**src/rtl/fp32_to_bcd_seq.sv**
```systemverilog
// Sequential IEEE-754 single to signed BCD converter (INT_DIGITS.FRAC_DIGITS) with start/ready/done handshake.
// Define FP2BCD_ROUND_EN to add a guard digit and round-half-up instead of truncating the fraction.
module fp32_to_bcd_seq #(
  parameter int INT_DIGITS  = 4,
  parameter int FRAC_DIGITS = 6
) (
  input  logic                     CLK,
  input  logic                     RST,
  input  logic                     start,
  input  logic [31:0]              in,
  output logic                     ready,
  output logic                     done,
  output logic                     sign,
  output logic [4*INT_DIGITS-1:0]  int_bcd,
  output logic [4*FRAC_DIGITS-1:0] frac_bcd,
  output logic                     ovf,
  output logic                     nan,
  output logic                     inf,
  output logic                     zero
);

`ifdef FP2BCD_ROUND_EN
  localparam int NF = FRAC_DIGITS + 1;
  typedef enum logic [2:0] {S_IDLE, S_UNPACK, S_INT, S_FRAC, S_ROUND, S_DONE} state_t;
`else
  localparam int NF = FRAC_DIGITS;
  typedef enum logic [2:0] {S_IDLE, S_UNPACK, S_INT, S_FRAC, S_DONE} state_t;
`endif
  localparam int IW = 4*INT_DIGITS;
  localparam int FW = 4*FRAC_DIGITS;

  state_t state, state_nx;

  logic [31:0]     op;
  logic [31:0]     dd;
  logic [23:0]     bin;
  logic [31:0]     fr;
  logic [4*NF-1:0] fdig;
  logic [4:0]      cnt;
  logic            sp_nan, sp_inf, sp_zero, sp_ovf;
  logic            rnd_ovf;

  logic [7:0]      ex;
  logic [22:0]     fm;
  logic [23:0]     mant;
  logic            is_nan, is_inf, is_zero, is_big, special;
  logic [55:0]     x;
  logic [31:0]     dd_adj;
  logic [35:0]     p;
  logic [4*NF+3:0] fsh;
  logic            int_hi;

  always_comb begin
    ex      = op[30:23];
    fm      = op[22:0];
    mant    = {1'b1, fm};
    is_nan  = (ex == 8'hFF) && (fm != 23'd0);
    is_inf  = (ex == 8'hFF) && (fm == 23'd0);
    is_zero = (ex == 8'd0);
    is_big  = (ex >= 8'd151) && (ex != 8'hFF);
    special = is_nan || is_inf || is_zero || is_big;
    // Q24.32 alignment: binary point sits between x[32] and x[31].
    if (ex >= 8'd118) x = {32'd0, mant} << (ex - 8'd118);
    else              x = {32'd0, mant} >> (8'd118 - ex);
  end

  always_comb begin
    dd_adj = dd;
    for (int i = 0; i < 8; i++) begin
      if (dd[4*i +: 4] >= 4'd5) dd_adj[4*i +: 4] = dd[4*i +: 4] + 4'd3;
    end
  end

  assign p      = ({4'd0, fr} << 3) + ({4'd0, fr} << 1);
  assign fsh    = {fdig, p[35:32]};
  assign int_hi = |dd[31:IW];

`ifdef FP2BCD_ROUND_EN
  logic [IW+FW-1:0] rchain;
  logic             rcarry;
  logic [4:0]       rsum;

  always_comb begin
    rchain = {dd[IW-1:0], fdig[4*NF-1:4]};
    rcarry = (fdig[3:0] >= 4'd5);
    rsum   = 5'd0;
    for (int i = 0; i < INT_DIGITS + FRAC_DIGITS; i++) begin
      rsum = {1'b0, rchain[4*i +: 4]} + {4'd0, rcarry};
      if (rsum >= 5'd10) begin
        rchain[4*i +: 4] = 4'd0;
        rcarry           = 1'b1;
      end else begin
        rchain[4*i +: 4] = rsum[3:0];
        rcarry           = 1'b0;
      end
    end
  end
`endif

  assign ready = (state == S_IDLE) && !done;

  always_ff @(posedge CLK) begin
    if (RST) state <= S_IDLE;
    else     state <= state_nx;
  end

  always_comb begin
    state_nx = state;
    case (state)
      S_IDLE:   if (start && ready) state_nx = S_UNPACK;
      S_UNPACK: state_nx = special ? S_DONE : S_INT;
      S_INT:    if (cnt == 5'd22) state_nx = S_FRAC;
`ifdef FP2BCD_ROUND_EN
      S_FRAC:   if (cnt == 5'(NF-1)) state_nx = S_ROUND;
      S_ROUND:  state_nx = S_DONE;
`else
      S_FRAC:   if (cnt == 5'(NF-1)) state_nx = S_DONE;
`endif
      S_DONE:   state_nx = S_IDLE;
      default:  state_nx = S_IDLE;
    endcase
  end

  always_ff @(posedge CLK) begin
    if (RST) begin
      op       <= 32'd0;
      dd       <= 32'd0;
      bin      <= 24'd0;
      fr       <= 32'd0;
      fdig     <= '0;
      cnt      <= 5'd0;
      sp_nan   <= 1'b0;
      sp_inf   <= 1'b0;
      sp_zero  <= 1'b0;
      sp_ovf   <= 1'b0;
      rnd_ovf  <= 1'b0;
      done     <= 1'b0;
      sign     <= 1'b0;
      int_bcd  <= '0;
      frac_bcd <= '0;
      ovf      <= 1'b0;
      nan      <= 1'b0;
      inf      <= 1'b0;
      zero     <= 1'b0;
    end else begin
      done <= 1'b0;
      case (state)
        S_IDLE: begin
          if (start && ready) op <= in;
        end
        S_UNPACK: begin
          sp_nan  <= is_nan;
          sp_inf  <= is_inf;
          sp_zero <= is_zero;
          sp_ovf  <= is_big;
          rnd_ovf <= 1'b0;
          cnt     <= 5'd0;
          fdig    <= '0;
          if (special) begin
            dd  <= 32'd0;
            bin <= 24'd0;
            fr  <= 32'd0;
          end else begin
            // First double-dabble step needs no add-3 since all digits start at zero.
            dd  <= {31'd0, x[55]};
            bin <= {x[54:32], 1'b0};
            fr  <= x[31:0];
          end
        end
        S_INT: begin
          dd  <= {dd_adj[30:0], bin[23]};
          bin <= {bin[22:0], 1'b0};
          cnt <= (cnt == 5'd22) ? 5'd0 : cnt + 5'd1;
        end
        S_FRAC: begin
          fdig <= fsh[4*NF-1:0];
          fr   <= p[31:0];
          cnt  <= cnt + 5'd1;
        end
`ifdef FP2BCD_ROUND_EN
        S_ROUND: begin
          dd[IW-1:0]     <= rchain[IW+FW-1:FW];
          fdig[4*NF-1:4] <= rchain[FW-1:0];
          rnd_ovf        <= rcarry;
        end
`endif
        S_DONE: begin
          done     <= 1'b1;
          sign     <= op[31] && !sp_nan;
          int_bcd  <= dd[IW-1:0];
          frac_bcd <= fdig[4*NF-1 -: FW];
          ovf      <= sp_ovf || int_hi || rnd_ovf;
          nan      <= sp_nan;
          inf      <= sp_inf;
          zero     <= sp_zero;
        end
        default: ;
      endcase
    end
  end

endmodule

```
**config.mk**
```make
export PLATFORM = asap7
export DESIGN_NAME = fp32_to_bcd_seq
export DESIGN_NICKNAME = d
export VERILOG_FILES = /design/src/rtl/fp32_to_bcd_seq.sv
export SDC_FILE = /design/constraint.sdc
export NUM_CORES = 1
export LEC_CHECK = 0
export BUFFER_PORTS_ARGS = -buffer_cell BUFx2_ASAP7_75t_R
export CAP_MARGIN = 10
export CORE_MARGIN = 1
export CORE_UTILIZATION = 50
export CORNER = TC
export CTS_CLUSTER_SIZE = 24
export DETAILED_ROUTE_END_ITERATION = 16
export MAX_ROUTING_LAYER = M5
export PLACE_DENSITY = 0.78
export RECOVER_POWER = 50
export REMOVE_ABC_BUFFERS = 1
export SYNTH_ARGS = -nofsm -noshare
export SYNTH_HDL_FRONTEND = slang
export SYNTH_SLANG_ARGS = --single-unit
```
**constraint.sdc**
```tcl
# times in ps, capacitances in fF
create_clock -name CLK -period 1230 [get_ports CLK]
set_input_delay 246 -clock CLK [delete_from_list [all_inputs] [get_ports CLK]]
set_output_delay 246 -clock CLK [all_outputs]
set_load 5 [all_outputs]
```
[Word-level counts from Yosys, hierarchy flattened]
Cells that the tools add are included.
Storage, ports and cells
  register bits: 202
  bits in latches: 0
  RAM bits: 0
  bits in read-only memories: 0
  bits of input ports: 35
  output and inout bits: 47
  word-level logic and storage cells: 100
  memories kept: 0
Cells by class
  add/sub/neg operators: 12
  multipliers: 0
  divide/modulo/power cells: 0
  $lt $le $gt $ge: 10
  equality and inequality tests: 11
  shift-type cells: 2
  muxes and demuxes: 24
  bitwise logic cells: 0
  reductions and logical operators: 22
Operator list (number)
  32-bit case mux with 2 select lines: 2
  24-bit case mux with 2 select lines: 2
  56-bit 2-to-1 mux: 1
  24-bit by 8-bit << shifter with 56-bit output: 1
  24-bit by 8-bit >> shifter with 56-bit output: 1
  35-bit by 33-bit adder with 36-bit output: 1
  4-bit by 3-bit >= comparator with 1-bit output (second input constant): 8
  32-bit 2-to-1 mux: 1
  4-bit by 2-bit adder with 4-bit output (second input constant): 7
  4-bit 2-to-1 mux: 7
  24-bit 2-to-1 mux: 1
  23-bit zero test: 1
  23-bit nonzero test: 1
  16-bit OR reduction: 1
  3-bit 2-to-1 mux: 5
  5-bit case mux with 3 select lines: 1
  3-bit case mux with 4 select lines: 1
  8-bit equality test (second input constant): 1
  8-bit by 7-bit >= comparator with 1-bit output (second input constant): 1
  8-bit >= comparator (second input constant): 1
  8-bit zero test: 1
  8-bit != test (second input constant): 1
  7-bit by 8-bit subtractor with 8-bit output (first input constant): 1
  8-bit by 7-bit subtractor with 8-bit output (second input constant): 1
  19 further kinds: 32

[Longest topological paths before layout]
Gate-level depths: netlist of the first run.
  depth after elaboration: 7
  depth in mapped cells: 12
  gate-level depth less buffers: 11

[Worst setup path after synthesis of the first run]
Ideal clock, no wire load.
  kind: reg2out
  start point: register state[2]
  end point: output ready
  arrival time: 188.8 ps
  required time: 984.0 ps
  slack: 795.2 ps
  cell stages (with the launch flop): 4
  buffers on the path: 2
  cells stage by stage: DFFHQNx1 > BUFx2 > AND4x1 > BUFx2
Between the ends
  longest elaborated chain between the ends: 2
Ends and longest elaborated chain
  from (decl): RTL line 32  | state_t state, state_nx;
  from (signal assigned): RTL line 104  | else state <= state_nx;
  3-bit zero test: RTL line 100  | assign ready = (state == S_IDLE) && !done;
  1-bit logical AND: RTL line 100
  to (decl): RTL line 11  | output logic ready,
Every way passes these cells.

[Worst setup path after layout of the first run]
  start point: register op[24]
  end point: register fr[27]
Between the ends
  longest elaborated chain between the ends: 7
  elaborated cells between the ends (all ways): 18
  those cells by class: add/sub (2); order compare (2); eq/ne (2); shift (2); mux (3); reduce/logical (7)
Ends and longest elaborated chain
  from (decl): RTL line 34  | logic [31:0] op;
  from (signal assigned): RTL line 149  | if (start && ready) op <= in;
  branches (longest 5 deep; another with 7-bit by 8-bit subtractor with 8-bit output)
  32-bit 2-to-1 mux *: RTL line 159  | if (special) begin
  32-bit case mux with 2 select lines *: RTL line 147  | case (state)
  to (signal assigned): RTL line 167  | fr <= x[31:0];
  to (signal assigned): RTL line 177  | fr <= p[31:0];
  to (decl): RTL line 37  | logic [31:0] fr;
Every way passes the cells marked *.
A chain may end at the register's enable or synchronous reset.

==> flow_summary_export.csv, run 1 <==
group,metric,value,unit
status,result_of_the_run,"complete, but fails checks",
status,failed_checks,"capacitance limit, slew limit",
floorplanning,floorplan.die.width,23.34,um
sta,period_needed,794.9,ps
synthesis,ys_dominant_reg_cell,"DFFHQNx1_ASAP7_75t_R",
sta,total_count_of_max_transition_violations_in_the_final_report,120,
routing,detailroute.wirelength.m3,2508,um
synthesis,synthCells,1917,
setup_path,criticalPathCategory,"flop to flop",
sta,final_min_period_over_clock_period,0.6463,
sta,totalNegativeSetupSlack,0,ps
floorplanning,dieArea,544.6,sq um
setup_path,worstSetupStartpointType,"flop",
global_routing,track_usage,0.1406,
routing,drt_drc_violations_left,0,
power,power.net_switching,0.0004720,W
sta,rsz0062_at_grt,"no",
placement,hpwl,3643,um
setup_path,critPathArrivalTime,868,ps
cts,cts_setup_buffers,0,
placement,gp_congestion,0.7103,
global_routing,grt_start_max_net_pins,79,
setup_path,r2r-start,"op[24]",
setup_path,worstPathRequired,1303,ps
cts,clock_insertion_delay_at_the_later_pin_of_the_skew_report,83,ps
routing,m4_length,536,um
sta,final_hold_viol_count,0,
synthesis,post-synth-top-count-cell,"DFFHQNx1_ASAP7_75t_R",
synthesis,ys_types,47,
power,irDropWorstVdd,2.270,mV
routing,m2_length,1857,um
global_routing,grt_pass1_vias,15040,
sta,max_freq,1258,MHz
power,cell_internal_pwr,0.0006089,W
sta,tightestPinTransition,440.0,ps
cts,total_of_hold_buffers_inserted_after_clock_tree_synthesis,0,
power,power.combinational.fraction,0.556,
floorplanning,core.rowCount,78,
layout,final_layout_size_suffix_gt1_frac,0.3666,
layout,antenna-diode-count,0,
global_routing,grt-ovfl-total,0,
floorplanning,pin_count,82,
synthesis,asyncSetResetFlopFracSynth,0,
setup_path,cp-startpoint,"op[24]",
sta,whs,59.32,ps
synthesis,netlist.area_leader.share,0.2575,
routing,routedWlPerCell,2.508,um
run,drv_cap,1,
cts,cts_max_level,1,
layout,final.fill_count,2207,
setup_path,r2r_worst_path_depth,8,
power,power_frac_seq,0.295,
setup_path,critical_path.endpoint_type,"flop",
cts,cts_repair_resize_count,0,
cts,tritoncts_clock_tree,"done",
layout,finalNetCount,1874,
synthesis,syn_area,227.6,sq um
global_routing,grt_first_pass_wirelength,7834,um
routing,firstDrtPassIters,4,
floorplanning,coreArea,448.1,sq um
sta,timing.clock.skew,7.496,ps
min_path,min_to,"bin[22]",
synthesis,syn-mean-instance-area,0.1187,sq um
synthesis,yosys_warnings,1,
routing,vias_per_cell,8.763,
min_path,hold_start,"bin[22]",
routing,detail_route.iter0.violations,701,
placement,dpl_cell_area,224.8,sq um
setup_path,cp_max_fo,57,
sta,maxSlewHeadroom,-0.3751,
cts,clock_pin_slew_on_the_worst_setup_and_hold_paths,17,ps
layout,area_growth_syn_to_layout,1.102,%
routing,antenna_left,0,
cts,cts.path.max_buffers,3,
layout,final_core_util,0.5136,
synthesis,synthDominantAreaCellType,"DFFHQNx1_ASAP7_75t_R",
synthesis,register_bit_total_from_synthesis,201,
setup_path,timing.rr.end,"fr[27]",
setup_path,reg2reg_setup_slack,435,ps
sta,setup_viol_count_final,0,
placement,port_buffers,81,
min_path,worst_hold_path.num_cells,1,
layout,post-route-cell-area,230.1,sq um
power,switching_fraction_of_total_power,0.4366,
synthesis,synth.top_cells.by_area,"DFFHQNx1_ASAP7_75t_R, OA211x2_ASAP7_75t_R, AO21x1_ASAP7_75t_R",
synthesis,netlist_top_cells_count,"DFFHQNx1_ASAP7_75t_R, AO21x1_ASAP7_75t_R, OA211x2_ASAP7_75t_R",
layout,multiInputGateArea,148.1,sq um
floorplanning,die_h,23.34,um
cts,cts-buffers-inserted,13,
routing,postRouteWirelength,5016,um
cts,clock_sinks,201,
power,pwr-share-clk,0.149,
power,leakage,219.5,nW
floorplanning,starting_density,0.5080,
min_path,min-delay-path-class,"flop to flop",
layout,layout.area.seq,58.63,sq um
routing,route.vias.total,17530,
cts,cts_root_buf,"BUFx8_ASAP7_75t_R",
power,power.density,4698,nW/um^2
synthesis,synth.yosys.seq_area_share,0.2575,
-- sequential cells by signal, summed over array words and instances, names as in the netlist --
signal	flops
ovf	1
int_bcd	16
sp_ovf	1
inf	1
bin	23
dd	32
sp_nan	1
sp_inf	1
zero	1
sign	1
nan	1
op	32
cnt	5
done	1
sp_zero	1
fdig	24
state	3
frac_bcd	24
fr	32
-- placed cells by master (no fill, tap or decap), types with 39 or more instances in the layout --
| cell type | n |
|---|---|
| OR3x1_ASAP7_75t_R | 88 |
| XNOR2x2_ASAP7_75t_R | 52 |
| OA21x2_ASAP7_75t_R | 118 |
| AO21x1_ASAP7_75t_R | 195 |
| AOI21x1_ASAP7_75t_R | 43 |
| AND3x1_ASAP7_75t_R | 71 |
| DFFHQNx1_ASAP7_75t_R | 200 |
| INVx1_ASAP7_75t_R | 149 |
| NAND2x1_ASAP7_75t_R | 135 |
| OR2x2_ASAP7_75t_R | 39 |
| OA211x2_ASAP7_75t_R | 189 |
| AND2x2_ASAP7_75t_R | 90 |
| BUFx2_ASAP7_75t_R | 85 |
| NOR2x1_ASAP7_75t_R | 68 |
-- critical path: stages (launching register included) --
cell	delay, ps
DFFHQNx1_ASAP7_75t_R	231
INVx1_ASAP7_75t_R	233
OA211x2_ASAP7_75t_R	104
OA211x2_ASAP7_75t_R	37
AND2x2_ASAP7_75t_R	24
AO21x1_ASAP7_75t_R	22
AO32x1_ASAP7_75t_R	46
AO222x2_ASAP7_75t_R	48
AO22x2_ASAP7_75t_R	27
-- power by group through the flow --
stage | clock network, W | logic, W | registers, W
after global placement | 0 | 0.000588 | 0.000325
final | 0.000161 | 0.000601 | 0.000319
after CTS | 0.000161 | 0.000594 | 0.000319
after global routing | 0.000167 | 0.000623 | 0.000322
after floorplan | 0 | 0.000501 | 0.000328
after detailed placement | 0 | 0.000593 | 0.000326
-- metal layers --
| metal | global-route usage | part of all wire | up-vias |
|---|---|---|---|
| M5 | 0.01574 | 0.023 | 0 |
| M2 | 0.2608 | 0.37 | 9460 |
| M3 | 0.2239 | 0.50 | 1239 |
| M7 | - | 0 | - |
| M6 | - | 0 | 0 |
| M1 | - | - | 6723 |
| M4 | 0.02200 | 0.11 | 103 |
-- cell families after synthesis --
group	synth area share
xor gates and xnor gates	0.05566
DFF	0.2575
adders and majority gates	0.01070
AOI/OAI and AO/OA	0.3609
buffers and inverters	0.09166
and+or+nand+nor	0.2235
-- stage by stage --
step	setup WS [ps]	total power, W	cells
after global routing	415.8	0.001113	2000
after CTS	601.7	0.001075	2000
after global placement	606.8	0.0009127	1979
after floorplan	426.5	0.0008293	1731
final	435.1	0.001081	2000
after detailed placement	602.7	0.0009186	1979
-- how the worst max path moves through the flow --
stage / endpoint / depth (start not counted) / slack (ps)
3_3_place_gp: fr[27] / 6 / 607
3_5_place_dp: fr[27] / 6 / 603
6_report: fr[27] / 8 / 435
5_1_grt: fr[17] / 9 / 416
4_1_cts: bin[7] / 10 / 602
2_1_floorplan: bin[7] / 9 / 427
-- area by class of cell --
class,count,area share
flip-flops and latches,201,0.2548
inverters,150,0.02857
repair buffers,92,0.02965
clock inverters,3,0.001394
clock buffers,18,0.02211
well taps,156,0.01977
multi-input cells,1380,0.6438
Note: power is estimated with default switching activity, not from simulation.
==> run 2, diff against run 1 <==
==> constraint.sdc (replaced) <==
# times in ps, capacitances in fF
create_clock -name CLK -period 753 [get_ports CLK]
set_input_delay 150.6 -clock CLK [delete_from_list [all_inputs] [get_ports CLK]]
set_output_delay 150.6 -clock CLK [all_outputs]
set_load 5 [all_outputs]
==> run 2 against run 1 <==
Against the previous run: the run ends with slew limit unresolved; combinational power is 65% higher; final area is 0.21% higher; setup slack worse by 240 ps; count of clock-buffer cells in the layout is 1 higher; first-iteration DRC count is 4.4% lower; die area stayed put; wire length is 2.8% higher; sequential cell count stayed put; cell count is 0.30% higher; largest cell class unchanged; highest routed layer unchanged.
==> flow_summary_export.csv, run 2 (synthesis gave the netlist of run 1 again) <==
group,metric,value,unit
sta,final_hold_viol_count,0,
global_routing,grt_first_pass_wirelength,8045,um
power,power.net_switching,0.0007817,W
sta,setup_viol_count_final,0,
layout,antenna-diode-count,0,
routing,routedWlPerCell,2.569,um
global_routing,grt_pass1_vias,15440,
cts,cts-buffers-inserted,14,
sta,period_needed,554.3,ps
setup_path,worstSetupStartpointType,"flop",
routing,postRouteWirelength,5154,um
floorplanning,starting_density,0.5080,
min_path,min-delay-path-class,"flop to flop",
cts,clock_insertion_delay_at_the_later_pin_of_the_skew_report,84,ps
layout,multiInputGateArea,148.1,sq um
routing,drt_drc_violations_left,0,
cts,cts_repair_resize_count,0,
routing,firstDrtPassIters,4,
setup_path,worstPathRequired,602,ps
power,leakage,220.2,nW
setup_path,cp-endpoint,"ready",
cts,cts_max_level,1,
floorplanning,core.rowCount,78,
floorplanning,coreArea,448.1,sq um
sta,rsz0062_at_grt,"no",
routing,detail_route.iter0.violations,670,
layout,layout_common_cells,"DFFHQNx1_ASAP7_75t_R, AO21x1_ASAP7_75t_R, OA211x2_ASAP7_75t_R, INVx1_ASAP7_75t_R, NAND2x1_ASAP7_75t_R",
layout,largest_registers,"dd x32, fr x32, op x32",
global_routing,grt-ovfl-total,0,
cts,tritoncts_clock_tree,"done",
layout,final_layout_size_suffix_gt1_frac,0.3692,
placement,hpwl,3723,um
sta,max_freq,1804,MHz
status,failed_checks,"slew limit",
sta,tightestPinTransition,430.8,ps
global_routing,track_usage,0.1448,
setup_path,criticalPathCategory,"flop to output pin",
power,power,0.001781,W
floorplanning,dieArea,544.6,sq um
setup_path,critPathArrivalTime,404,ps
cts,clock_sinks,201,
cts,cts_setup_buffers,0,
setup_path,reg2reg_setup_slack,213,ps
sta,total_count_of_max_transition_violations_in_the_final_report,209,
setup_path,r2r-start,"op[24]",
setup_path,cp_max_fo,31,
cts,total_of_hold_buffers_inserted_after_clock_tree_synthesis,0,
setup_path,timing.rr.end,"bin[3]",
run,drv_cap,0,
setup_path,cp-startpoint,"state[2]",
power,cell_internal_pwr,0.0009987,W
setup_path,critical_path.endpoint_type,"output pin",
setup_path,r2r_worst_path_depth,9,
layout,layout.area.seq,58.64,sq um
routing,route.vias.total,17800,
cts,cts.path.max_buffers,3,
power,pwr-share-clk,0.151,
floorplanning,floorplan.die.width,23.34,um
placement,port_buffers,81,
layout,final.fill_count,2226,
power,power.combinational.fraction,0.558,
routing,vias_per_cell,8.874,
power,power.density,7721,nW/um^2
layout,mostFrequentLayoutCell,"DFFHQNx1_ASAP7_75t_R",
placement,post-place-cells,1982,
layout,instances_no_fill,2006,
cts,clock_pin_slew_on_the_worst_setup_and_hold_paths,17,ps
placement,gp_congestion,0.7172,
power,power_frac_seq,0.291,
floorplanning,pin_count,82,
sta,final_min_period_over_clock_period,0.7361,
power,switching_fraction_of_total_power,0.4390,
routing,antenna_left,0,
power,irDropWorstVdd,4.691,mV
sta,timing.clock.skew,7.848,ps
layout,area_growth_syn_to_layout,1.313,%
cts,cts_root_buf,"BUFx8_ASAP7_75t_R",
status,result_of_the_run,"complete, but fails checks",
sta,maxSlewHeadroom,-0.3463,
floorplanning,die_h,23.34,um
layout,finalNetCount,1878,
global_routing,grt_start_max_net_pins,120,
## run 2: cell count changes in the layout (fill, tap and decap cells not counted), sizes merged
cell / change
INV: +2
BUF: +4
## run 2: how the worst min path moves through the flow
stage               startpoint      end  slack, ps  cells past startpoint
floorplan              bin[22]  bin[22]         55                      1
finish                 bin[23]  bin[23]         59                      1
CTS                    bin[23]  bin[23]         59                      1
detailed placement     bin[23]  bin[23]         59                      1
global route           bin[23]  bin[23]         61                      1
global placement       bin[22]  bin[22]         57                      1
## run 2: worst max-delay path: stages (launching register included)
cell	delay (ps)
DFFHQNx1_ASAP7_75t_R	97
AND4x1_ASAP7_75t_R	129
BUFx2_ASAP7_75t_R	62
## run 2: area by class of cell
type                    count  area share
inverters                 150     0.02851
clock buffers              19     0.02238
well taps                 156     0.01973
repair buffers             95     0.03073
flip-flops and latches    201      0.2543
clock inverters             5    0.001960
multi-input cells        1380      0.6424
## run 2: layer usage
metal	track usage	vias to the layer above	wire, um
M1	-	6733	-
M6	-	0	0
M4	0.02481	97	622
M5	0.01671	0	113
M7	-	-	0
M3	0.2323	1356	2565
M2	0.2642	9615	1853
## run 2: metrics by stage
stage          setup slack [ps]  instance area (sq um)  hold slack, ps  TNS [ps]    util
3_5_place_dp              228.7                  225.2           58.91         0  0.5026
3_3_place_gp              232.0                  225.2           57.37         0  0.5026
2_1_floorplan            -50.48                  213.3           55.06     -1074       -
6_report                  198.7                  230.6           59.01         0  0.5147
5_1_grt                   183.6                  230.6           60.62         0  0.5147
4_1_cts                   203.6                  230.8           59.33         0  0.5151
## run 2: power by group through the flow
| stage | registers (W) | clock network (W) | logic (W) |
|---|---|---|---|
| after floorplan | 0.000536 | 0 | 0.000818 |
| after global placement | 0.000525 | 0 | 0.000970 |
| after detailed placement | 0.000527 | 0 | 0.000978 |
| after CTS | 0.000517 | 0.000270 | 0.000979 |
| after global routing | 0.000523 | 0.000279 | 0.00103 |
| final | 0.000517 | 0.000269 | 0.000994 |
